===== config.mk =====
export PLATFORM = asap7
export DESIGN_NAME = nand_share_arbiter
export DESIGN_NICKNAME = d
export VERILOG_FILES = /design/src/rtl/nand_share_arbiter_pkg.sv /design/src/rtl/nand_share_arbiter_nand_gate.sv /design/src/rtl/nand_share_arbiter_rr_pick.sv /design/src/rtl/nand_share_arbiter.sv
export SDC_FILE = /design/constraint.sdc
export NUM_CORES = 1
export LEC_CHECK = 0
export BUFFER_PORTS_ARGS = -buffer_cell BUFx2_ASAP7_75t_R
export CAP_MARGIN = 10
export CORE_AREA = 1 1 5.7 5.9
export CORNER = BC
export CTS_CLUSTER_DIAMETER = 5
export DETAILED_ROUTE_END_ITERATION = 6
export DIE_AREA = 0 0 6.7 6.9
export PLACE_DENSITY = 0.81
export SLEW_MARGIN = 20
export SYNTH_ARGS = -nofsm -noshare
export SYNTH_HDL_FRONTEND = slang
export SYNTH_SLANG_ARGS = --single-unit

===== constraint.sdc =====
# times in ps, capacitances in fF
create_clock -name clk -period 520 [get_ports clk]
set_clock_uncertainty 20 [all_clocks]
set_input_delay 52 -clock clk [delete_from_list [all_inputs] [get_ports clk]]
set_output_delay 52 -clock clk [all_outputs]
set_load 2 [all_outputs]

===== src/rtl/nand_share_arbiter_pkg.sv =====
// nand_share_arbiter_pkg: shared state encodings and op codes for the NAND share arbiter
package nand_share_arbiter_pkg;
    typedef enum logic [1:0] {
        ST_IDLE = 2'd0,
        ST_EVAL = 2'd1,
        ST_ACK  = 2'd2
    } state_t;
    localparam logic OP_NAND = 1'b0;
    localparam logic OP_AND  = 1'b1;
endpackage


===== src/rtl/nand_share_arbiter_nand_gate.sv =====
// NAND_GATE: the single shared two-input NAND primitive
//   a, b : operands
//   y    : ~(a & b)
module NAND_GATE (
    input  logic a,
    input  logic b,
    output logic y
);
    assign y = ~(a & b);
endmodule


===== src/rtl/nand_share_arbiter_rr_pick.sv =====
// rr_pick: combinational round-robin picker, first set req at or above ptr, with wrap
//   req : request vector
//   ptr : search start index
//   any : at least one request present
//   idx : index of the winner (0 when any is low)
module rr_pick #(
    parameter int NUM_REQ = 4,
    parameter int ID_W    = $clog2(NUM_REQ)
) (
    input  logic [NUM_REQ-1:0] req,
    input  logic [ID_W-1:0]    ptr,
    output logic               any,
    output logic [ID_W-1:0]    idx
);
    logic [NUM_REQ-1:0]   mask;
    logic [2*NUM_REQ-1:0] dbl;
    // The lower half holds requests at or above ptr; the upper half is the full
    // vector, so the lowest set bit of dbl is the wrapped round-robin winner.
    always_comb begin
        mask = ~((NUM_REQ'(1) << ptr) - NUM_REQ'(1));
        dbl  = {req, req & mask};
        any  = |req;
        idx  = '0;
        for (int i = 2*NUM_REQ-1; i >= 0; i--)
            if (dbl[i]) idx = ID_W'(i % NUM_REQ);
    end
endmodule


===== src/rtl/nand_share_arbiter.sv =====
// nand_share_arbiter: round-robin sharing of one NAND gate among NUM_REQ requesters
//   clk, rst : clock, synchronous active-high reset
//   req      : per-requester level request, held until ack
//   in0, in1 : per-requester operand bits
//   op       : per-requester op select (0 NAND, 1 AND)
//   ack      : one-cycle one-hot completion pulse
//   out      : result of the granted op, held between ops
//   busy     : high while an op is in flight
//   gnt_id   : index of the current or last granted requester
module nand_share_arbiter
    import nand_share_arbiter_pkg::*;
#(
    parameter  int NUM_REQ = 4,
    localparam int ID_W    = $clog2(NUM_REQ)
) (
    input  logic               clk,
    input  logic               rst,
    input  logic [NUM_REQ-1:0] req,
    input  logic [NUM_REQ-1:0] in0,
    input  logic [NUM_REQ-1:0] in1,
    input  logic [NUM_REQ-1:0] op,
    output logic [NUM_REQ-1:0] ack,
    output logic               out,
    output logic               busy,
    output logic [ID_W-1:0]    gnt_id
);
    state_t             state, state_nxt;
    logic               a, b, o, a_nxt, b_nxt, o_nxt;
    logic [ID_W-1:0]    rr_ptr, rr_ptr_nxt, gnt_nxt, pick_idx;
    logic               pick_any, nand_y, out_nxt;
    logic [NUM_REQ-1:0] ack_nxt;

    rr_pick #(.NUM_REQ(NUM_REQ), .ID_W(ID_W)) u_pick (
        .req (req),
        .ptr (rr_ptr),
        .any (pick_any),
        .idx (pick_idx)
    );

    NAND_GATE u_nand (
        .a (a),
        .b (b),
        .y (nand_y)
    );

    assign busy = (state != ST_IDLE);

    always_ff @(posedge clk) begin
        if (rst) begin
            state  <= ST_IDLE;
            ack    <= '0;
            out    <= 1'b0;
            gnt_id <= '0;
            rr_ptr <= '0;
            a      <= 1'b0;
            b      <= 1'b0;
            o      <= OP_NAND;
        end else begin
            state  <= state_nxt;
            ack    <= ack_nxt;
            out    <= out_nxt;
            gnt_id <= gnt_nxt;
            rr_ptr <= rr_ptr_nxt;
            a      <= a_nxt;
            b      <= b_nxt;
            o      <= o_nxt;
        end
    end

    // Unused state encodings fall through to the default and return to IDLE.
    always_comb begin
        state_nxt  = ST_IDLE;
        ack_nxt    = '0;
        out_nxt    = out;
        gnt_nxt    = gnt_id;
        rr_ptr_nxt = rr_ptr;
        a_nxt      = a;
        b_nxt      = b;
        o_nxt      = o;
        case (state)
            ST_IDLE: begin
                if (pick_any) begin
                    a_nxt      = in0[pick_idx];
                    b_nxt      = in1[pick_idx];
                    o_nxt      = op[pick_idx];
                    gnt_nxt    = pick_idx;
                    rr_ptr_nxt = (pick_idx == ID_W'(NUM_REQ-1)) ? '0 : pick_idx + 1'b1;
                    state_nxt  = ST_EVAL;
                end
            end
            ST_EVAL: begin
                out_nxt   = (o == OP_AND) ? ~nand_y : nand_y;
                ack_nxt   = NUM_REQ'(1) << gnt_id;
                state_nxt = ST_ACK;
            end
            default: state_nxt = ST_IDLE;
        endcase
    end
endmodule

# == Word level (Yosys, flattened, before mapping) ==
# Index checks and enable logic that the tools add are counted.
# op_classes
n_eq_ne,2
shift,2
n_addsub,2
bitwise_logic,5
reduce_logical,5
magnitude_cmp,1
muxes,18
# op_table
op,count
$mux 2,9
$shl 1x2->4 const A,2
$bmux 1 s2,3
$mux 1,5
$and 4x4->4,1
$not 4->4,1
$pmux 2 s2,1
$reduce_or 4->1,1
$sub 4x2->4 const B,1
$lt 2x3->1 const B,1
$add 2x1->2 const B,1
$eq 2x1->1 const B,1
$eq 2x2->1 const B,1
$logic_not 2->1,1
$not 1->1,2
$reduce_and 2->1,1
$reduce_bool 2->1,1
$reduce_or 2->1,1
$and 1x1->1,1
# totals
input_bits,18
regBits,14
wordCells,43
out_inout_bits,8

# == Logic depth before layout (Yosys ltp) ==
# Gate-level depths: netlist of the first run.
# depth
depth_word,10
mapped_depth,8
ltp_nobuf,6

# == By module ==
# A second synthesis of the first run with hierarchy kept.
# unflattened
hier_cells,88
hier_area_um2,11.708
# by_module_without_submodules
mod,seq_area_each_um2,area_each_um2,n_inst,cells_each
nand_share_arbiter,4.082,10.366,1,74
rr_pick,0.000,1.196,1,13
NAND_GATE,0.000,0.146,1,1

# == Least setup slack after synthesis of the first run ==
# Ideal clock, no wire load.
# synth_path
path_kind,input-to-reg
start,input req[0]
end,register b
cell_stages,7
setup_time_ps,15.3
n_path_buf,1
arrival_ps,164.7
slack_ps,320.0
required_ps,484.7
path_cell_list,INVx1 > OR3x1 > OA211x2 > BUFx6f > NOR2x1 > AO21x1 > AO221x1
# synth_via
elab_chain_len,7
elab_cells_between_ends,10
cone_classes,mux (7); bitwise (1); reduce/logical (2)
# synth_lines
item,line,source
from (decl),nand_share_arbiter.sv:18,"input logic [NUM_REQ-1:0] req,"
$mux 2 (5 in series),nand_share_arbiter_rr_pick.sv:25,if (dbl[i]) idx = ID_W'(i % NUM_REQ);
$bmux 1 s2,nand_share_arbiter.sv:84,b_nxt = in1[pick_idx];
$mux 1 (not written as such),nand_share_arbiter.sv:84,
to (signal assigned),nand_share_arbiter.sv:65,b <= b_nxt;
to (decl),nand_share_arbiter.sv:28,"logic a, b, o, a_nxt, b_nxt, o_nxt;"
# Parallel ways exist; a longest one is shown, timed or not. The select of a mux whose other input is x is not followed.
# A chain may end at the register's enable or synchronous reset.

# == Final worst setup path of the first run ==
# layout_path
start,register rr_ptr[1]
end,register b
# layout_via
elab_chain_len,10
# layout_lines
item,line,source
from (decl),nand_share_arbiter.sv:29,"logic [ID_W-1:0] rr_ptr, rr_ptr_nxt, gnt_nxt, pick_idx;"
from (signal assigned),nand_share_arbiter.sv:63,rr_ptr <= rr_ptr_nxt;
$shl 1x2->4 *,nand_share_arbiter_rr_pick.sv:20,mask = ~((NUM_REQ'(1) << ptr) - NUM_REQ'(1));
$sub 4x2->4 *,nand_share_arbiter_rr_pick.sv:20,
$not 4->4 *,nand_share_arbiter_rr_pick.sv:20,
$and 4x4->4 *,nand_share_arbiter_rr_pick.sv:21,"dbl = {req, req & mask};"
$mux 2 (3 in series),nand_share_arbiter_rr_pick.sv:25,
$mux 2 *,nand_share_arbiter_rr_pick.sv:25,
$bmux 1 s2 *,nand_share_arbiter.sv:84,
$mux 1 (not written as such) *,nand_share_arbiter.sv:84,
# Mark *: on every way between the ends. The rest lies on a longest branch, timed or not. The select of a mux whose other input is x is not followed.

==> impl_metrics.json, run 1 <==
{
  "status": "finished clean",
  "rows": 17,
  "drc": 0,
  "vias": 806,
  "antenna_cells": 0,
  "cts_hold_buf": 0,
  "worst_pin_slew_ps": 53.3,
  "clock.fmax_mhz": 4700,
  "yosysMostFrequentCell": "INVx1",
  "slew_viol_final": 0,
  "final_util_pct": 65.9,
  "worstPathCellList": "OR3x1 > OA211x2 > AND2x2 > OA21x2 > AO221x1",
  "path_class": "reg -> reg",
  "routed_wl_um": 174,
  "place_congestion": 0.488,
  "async_flop_share_pct": 0,
  "clock_sinks": 14,
  "cts_tree": "done",
  "tns_ps": 0,
  "wl_per_cell_um": 1.12,
  "clkLatencyLatePin_ps": 31,
  "grt_overflow": 0,
  "die_w_um": 6.70,
  "grt_use_total_pct": 4.98,
  "ys_ff_latch": 14,
  "drt-pass1-iter-count": 3,
  "max-vdd-ir-drop_mv": 2.46,
  "grt_max_degree": 15,
  "cts_made_buffers": 3,
  "clock_power_share_pct": 22.3,
  "r2r-start": "rr_ptr[1]",
  "post-route-min-period_ps": 213,
  "synth_top_area_share_pct": 35.8,
  "grt_setup_unrepaired": "false",
  "combPwrFrac_pct": 32.0,
  "drv_cap": 0,
  "grt_pass1_wl_um": 296,
  "synthTopCellsByArea": "DFFHQNx1 (36%), INVx1 (8.1%), NOR2x1 (7.7%), AO21x1 (6.1%), OA21x2 (5.4%)",
  "power.density_mw_per_mm2": 8330,
  "endpoint_kind": "register",
  "synthCells": 98,
  "viasPerCell": 5.17,
  "period_share_pct": 40.9,
  "cp.arrival_ps": 224,
  "die_h_um": 6.90,
  "grt_pass1_vias": 788,
  "crit_required_ps": 531,
  "seq_area_frac_synth_pct": 35.8,
  "crit_path_start_kind": "register",
  "switchingPower_mw": 0.0363,
  "critPathLaunch": "rr_ptr[1]",
  "areaGrowthSynthToFinish_pct": 23.1,
  "m4_length_um": 23,
  "cts_setup_buffers": 0,
  "r2r_setup_slack_ps": 307,
  "maxSlewHeadroom_pct": 83.3,
  "cts_root_buf": "BUFx2",
  "m2Wirelength_um": 60,
  "core-area_sq_um": 21.3,
  "syn_nets": 116,
  "setup_viol": 0,
  "syn-cell-area_sq_um": 11.4,
  "yosys-top-cells-count": "INVx1 (21), DFFHQNx1 (14), NOR2x1 (10)",
  "postCtsResizedCells": 0,
  "syn_avg_cell_area_sq_um": 0.116,
  "ant_nets": 0,
  "crit_path_top_delay_cell": "DFFHQNx1",
  "clock_path_buffers": 2,
  "nets": 141,
  "ys.flop_type": "DFFHQNx1",
  "endpoint": "b",
  "seq_power_share_pct": 45.7,
  "switching_share_pct": 31.0,
  "clk_pin_slew_ps": 19,
  "worstPathMaxFanout": 14,
  "power.internal_mw": 0.0807,
  "fp.dieArea_sq_um": 46.2,
  "p_leak_nw": 8.17,
  "dp_hpwl_um": 147,
  "start_util_pct": 53.5,
  "ys_types": 21,
  "cts_max_level": 1,
  "portBuffers": 25,
  "ys.warnings.count": 1,
  "hold_viol": 0,
  "first_iter_violations": 34,
  "critPathMaxStageDelay_ps": 58,
  "m3WireLength_um": 74,
  "hp-class": "in -> reg",
  "ioPinCount": 26,
  "reg2reg_depth": 5,
  "rr_endpoint": "b",
  "drive_gt1_share_pct": 41.8,
  "yosys.area.top_type": "DFFHQNx1"
}
[metal layers]
layer | up-vias | part of all wire (%) | GRT usage [%]
M4 | 13 | 13 | 3.02
M2 | 396 | 34 | 9.13
M6 | 0 | 0 | 0
M5 | 0 | 8.6 | 4.24
M7 | - | 0 | 0
M3 | 37 | 43 | 8.57
M1 | 360 | - | -
[how the worst min path moves through the flow]
stage / from / endpoint / slack, ps / cells after the start
6_report: rst / gnt_id[0] / 15 / 2
5_1_grt: rst / gnt_id[0] / 14 / 2
4_1_cts: rst / gnt_id[0] / 15 / 2
3_5_place_dp: gnt_id[0] / ack[0] / 25 / 1
3_3_place_gp: gnt_id[0] / ack[2] / 25 / 1
2_1_floorplan: gnt_id[0] / ack[0] / 22 / 1
[sequential cells by signal (all words and copies together), names as in the netlist]
| signal | count |
|---|---|
| a | 1 |
| out | 1 |
| o | 1 |
| b | 1 |
| rr_ptr | 2 |
| ack | 4 |
| state | 2 |
| gnt_id | 2 |
[final cells by class]
class                           instances  area (sq um)
Timing Repair Buffer                   25          1.82
Clock buffer                            4         0.335
Tap cell                               34         0.991
Inverter                               21         0.919
Multi-Input combinational cell         58          5.89
Fill cell                             127          7.28
Sequential cell                        14          4.08
[cells in the final DEF, fill, tap and decap left out]
master and n:
OR3x1 1, AND2x2 5, OR2x2 1, AO221x1 3, NAND2x1 6, NOR2x1 10, OA21x2 6, AND2x4 1
BUFx4f 1, AND3x1 4, AO21x1 8, XNOR2x2 2, OR4x1 2, BUFx2 28, NAND2x2 1, INVx1 21
NAND3x1 1, OA211x2 5, AOI21x1 1, AND3x2 1, DFFHQNx1 14
[power groups by stage]
stage	Combinational (mW)	Clock (mW)	Sequential [mW]
finish	0.0374	0.0261	0.0535
global route	0.0390	0.0274	0.0538
CTS	0.0377	0.0263	0.0534
detailed placement	0.0376	0	0.0549
global placement	0.0372	0	0.0549
floorplan	0.0354	0	0.0529
[cells by family (layout without fill, tap and decap cells)]
group	Yosys count	count (layout)	synth area share, %
buffers and inverters	26	50	12.5
AND/OR/NAND/NOR	33	33	27.4
XOR/XNOR	2	2	2.81
AO/OA/AOI/OAI	23	23	21.5
flip-flops	14	14	35.8
[worst max-delay path, delay by kind of cell, from the launching register on]
family,cells,cell delay (ps)
simple gates,2,50
flops,1,58
compound gates,3,82
[per-stage QoR]
stage	area, sq um	hold WS, ps	worst slack (ps)	power (mW)	std cells
final	14.0	14.9	307	0.117	156
after global routing	14.0	14.2	304	0.120	156
after CTS	14.0	14.5	308	0.117	156
after detailed placement	13.7	25.1	286	0.0925	152
after global placement	13.7	25.0	290	0.0921	152
after floorplan	11.4	22.4	320	0.0883	98
Note: power is estimated with default switching activity, not from simulation.
==> run 2: changes to the inputs <==
--- a/config.mk
+++ b/config.mk
@@ -7,12 +7,12 @@
 export LEC_CHECK = 0
 export BUFFER_PORTS_ARGS = -buffer_cell BUFx2_ASAP7_75t_R
 export CAP_MARGIN = 10
-export CORE_AREA = 1 1 5.7 5.9
+export CORE_AREA = 1 1 5.9 6.1
 export CORNER = BC
 export CTS_CLUSTER_DIAMETER = 5
 export DETAILED_ROUTE_END_ITERATION = 6
-export DIE_AREA = 0 0 6.7 6.9
-export PLACE_DENSITY = 0.81
+export DIE_AREA = 0 0 6.9 7.1
+export PLACE_DENSITY = 0.76
 export SLEW_MARGIN = 20
 export SYNTH_ARGS = -nofsm -noshare
 export SYNTH_HDL_FRONTEND = slang
==> constraint.sdc (replaced) <==
# times in ps, capacitances in fF
create_clock -name clk -period 210 [get_ports clk]
set_clock_uncertainty 20 [all_clocks]
set_input_delay 21 -clock clk [delete_from_list [all_inputs] [get_ports clk]]
set_output_delay 21 -clock clk [all_outputs]
set_load 2 [all_outputs]
==> run 2 against run 1 <==
  * Sequential power up 140%
  * Clock power up 150%
  * Via count up 3.3%
  * Worst setup slack worse by 300 ps
  * Count of clock-buffer cells in the layout unchanged
  * Sequential share of layout area down 1.4 points
  * Utilization down 3.5 points
  * Largest cell class unchanged
  * Largest power group unchanged
==> impl_metrics.json, run 2 (synthesis results as in run 1) <==
{
  "cts_root_buf": "BUFx2",
  "core-area_sq_um": 23.6,
  "nets": 149,
  "path_depth": 6,
  "regArea_sq_um": 4.08,
  "timing.final.ws_setup_ps": 5.41,
  "final_common_cell": "BUFx2",
  "ant_nets": 0,
  "p_total_mw": 0.296,
  "dp_hpwl_um": 162,
  "post-place-ws_ps": 1.41,
  "grt_max_degree": 14,
  "vias": 833,
  "rows": 18,
  "grt_pass1_wl_um": 336,
  "routed_wl_um": 190,
  "wl_per_cell_um": 1.14,
  "cts_setup_buffers": 0,
  "critPathMaxStageDelay_ps": 55,
  "portBuffers": 25,
  "stdcell_count": 166,
  "reg2reg_depth": 6,
  "grt_setup_unrepaired": "false",
  "worst_pin_slew_ps": 44.9,
  "worstPathMaxFanout": 13,
  "drc": 0,
  "cts_max_level": 1,
  "setup_viol": 0,
  "power.density_mw_per_mm2": 20100,
  "drt-pass1-iter-count": 3,
  "top_register": "ack",
  "max-vdd-ir-drop_mv": 6.02,
  "viasPerCell": 5.02,
  "clock_sinks": 14,
  "tns_ps": 0,
  "die_h_um": 7.10,
  "cts_tree": "done",
  "endpoint_kind": "register",
  "maxSlewHeadroom_pct": 86.0,
  "period_share_pct": 97.4,
  "grt_overflow": 0,
  "cp_num_buf_inv": 1,
  "final_util_pct": 62.3,
  "status": "finished clean",
  "first_iter_violations": 24,
  "ioPinCount": 26,
  "clk_pin_slew_ps": 19,
  "r2r_setup_slack_ps": 5,
  "antenna_cells": 0,
  "drive_gt1_share_pct": 45.4,
  "path_class": "reg -> reg",
  "p_leak_nw": 8.67,
  "grt_use_total_pct": 5.39,
  "fp.dieArea_sq_um": 49.0,
  "cp.arrival_ps": 209,
  "clock.fmax_mhz": 4890,
  "n_fill_cell": 147,
  "placed_cell_area_sq_um": 14.0,
  "drv_cap": 0,
  "post-route-min-period_ps": 205,
  "hold_viol": 0,
  "start_util_pct": 48.3,
  "dp_cells": 157,
  "cts_made_buffers": 3,
  "grt_pass1_vias": 863,
  "clock_path_buffers": 2,
  "worstPathCellList": "NAND2x2 > OA21x2 > OA211x2 > BUFx3 > XNOR2x2 > AOI21x1",
  "crit_path_top_delay_cell": "DFFHQNx1",
  "postLayoutCellArea_sq_um": 14.7,
  "areaGrowthSynthToFinish_pct": 29.2,
  "largest_reg_flops": 4,
  "clkLatencyLatePin_ps": 32,
  "hp-class": "in -> reg",
  "cp_top_family": "compound AO/OA/AOI/OAI gates",
  "slew_viol_final": 0,
  "fin_hold_ws_ps": 3.31,
  "hold-path-cell-count": 4,
  "mostFrequentLayoutCells": "BUFx2 (33), INVx1 (21), DFFHQNx1 (14)",
  "die_w_um": 6.90,
  "crit_required_ps": 215,
  "crit_path_start_kind": "register",
  "place_congestion": 0.490,
  "multiInputGateArea_sq_um": 5.89
}
run 2: final timing paths:
kind | from | end
worst max-delay path | rr_ptr[1] | rr_ptr[1]
worst min-delay path | rst | ack[3]
worst max register to register | rr_ptr[1] | rr_ptr[1]
worst min register to register | gnt_id[0] | ack[2]
run 2: repair_timing:
item	CTS	global route
endpoints found under the hold margin	6	0
setup endpoints to repair	0	0
resized for setup	0	0
hold buffers	5	0
run 2: power breakdown:
group / internal (mW) / total (mW) / switching [mW] / leakage (nW)
combinational: 0.0559 / 0.101 / 0.0456 / 6.18
clock: 0.0307 / 0.0644 / 0.0337 / 0.217
sequential: 0.119 / 0.131 / 0.0117 / 2.27
total: 0.205 / 0.296 / 0.0910 / 8.67
run 2: tightest hold or removal path, stage by stage:
cell,delay (ps)
BUFx2,10
BUFx2,17
OR4x1,14
INVx1,5
run 2: area by class of cell:
class / count / share of cell area [%]
clock buffers: 4 / 2.28
inverters: 21 / 6.24
multi-input cells: 58 / 40.0
flip-flops and latches: 14 / 27.7
well taps: 36 / 7.13
repair buffers: 33 / 16.6
run 2: routing by layer:
layer / part of all wire [%] / GRT usage [%] / wire (um) / vias up
M1: - / - / - / 376
M2: 39 / 10.5 / 74 / 394
M3: 48 / 10.7 / 91 / 48
M4: 7.4 / 1.67 / 14 / 15
M5: 5.3 / 3.51 / 10 / 0
M6: 0 / 0 / 0 / 0
M7: 0 / 0 / 0 / -
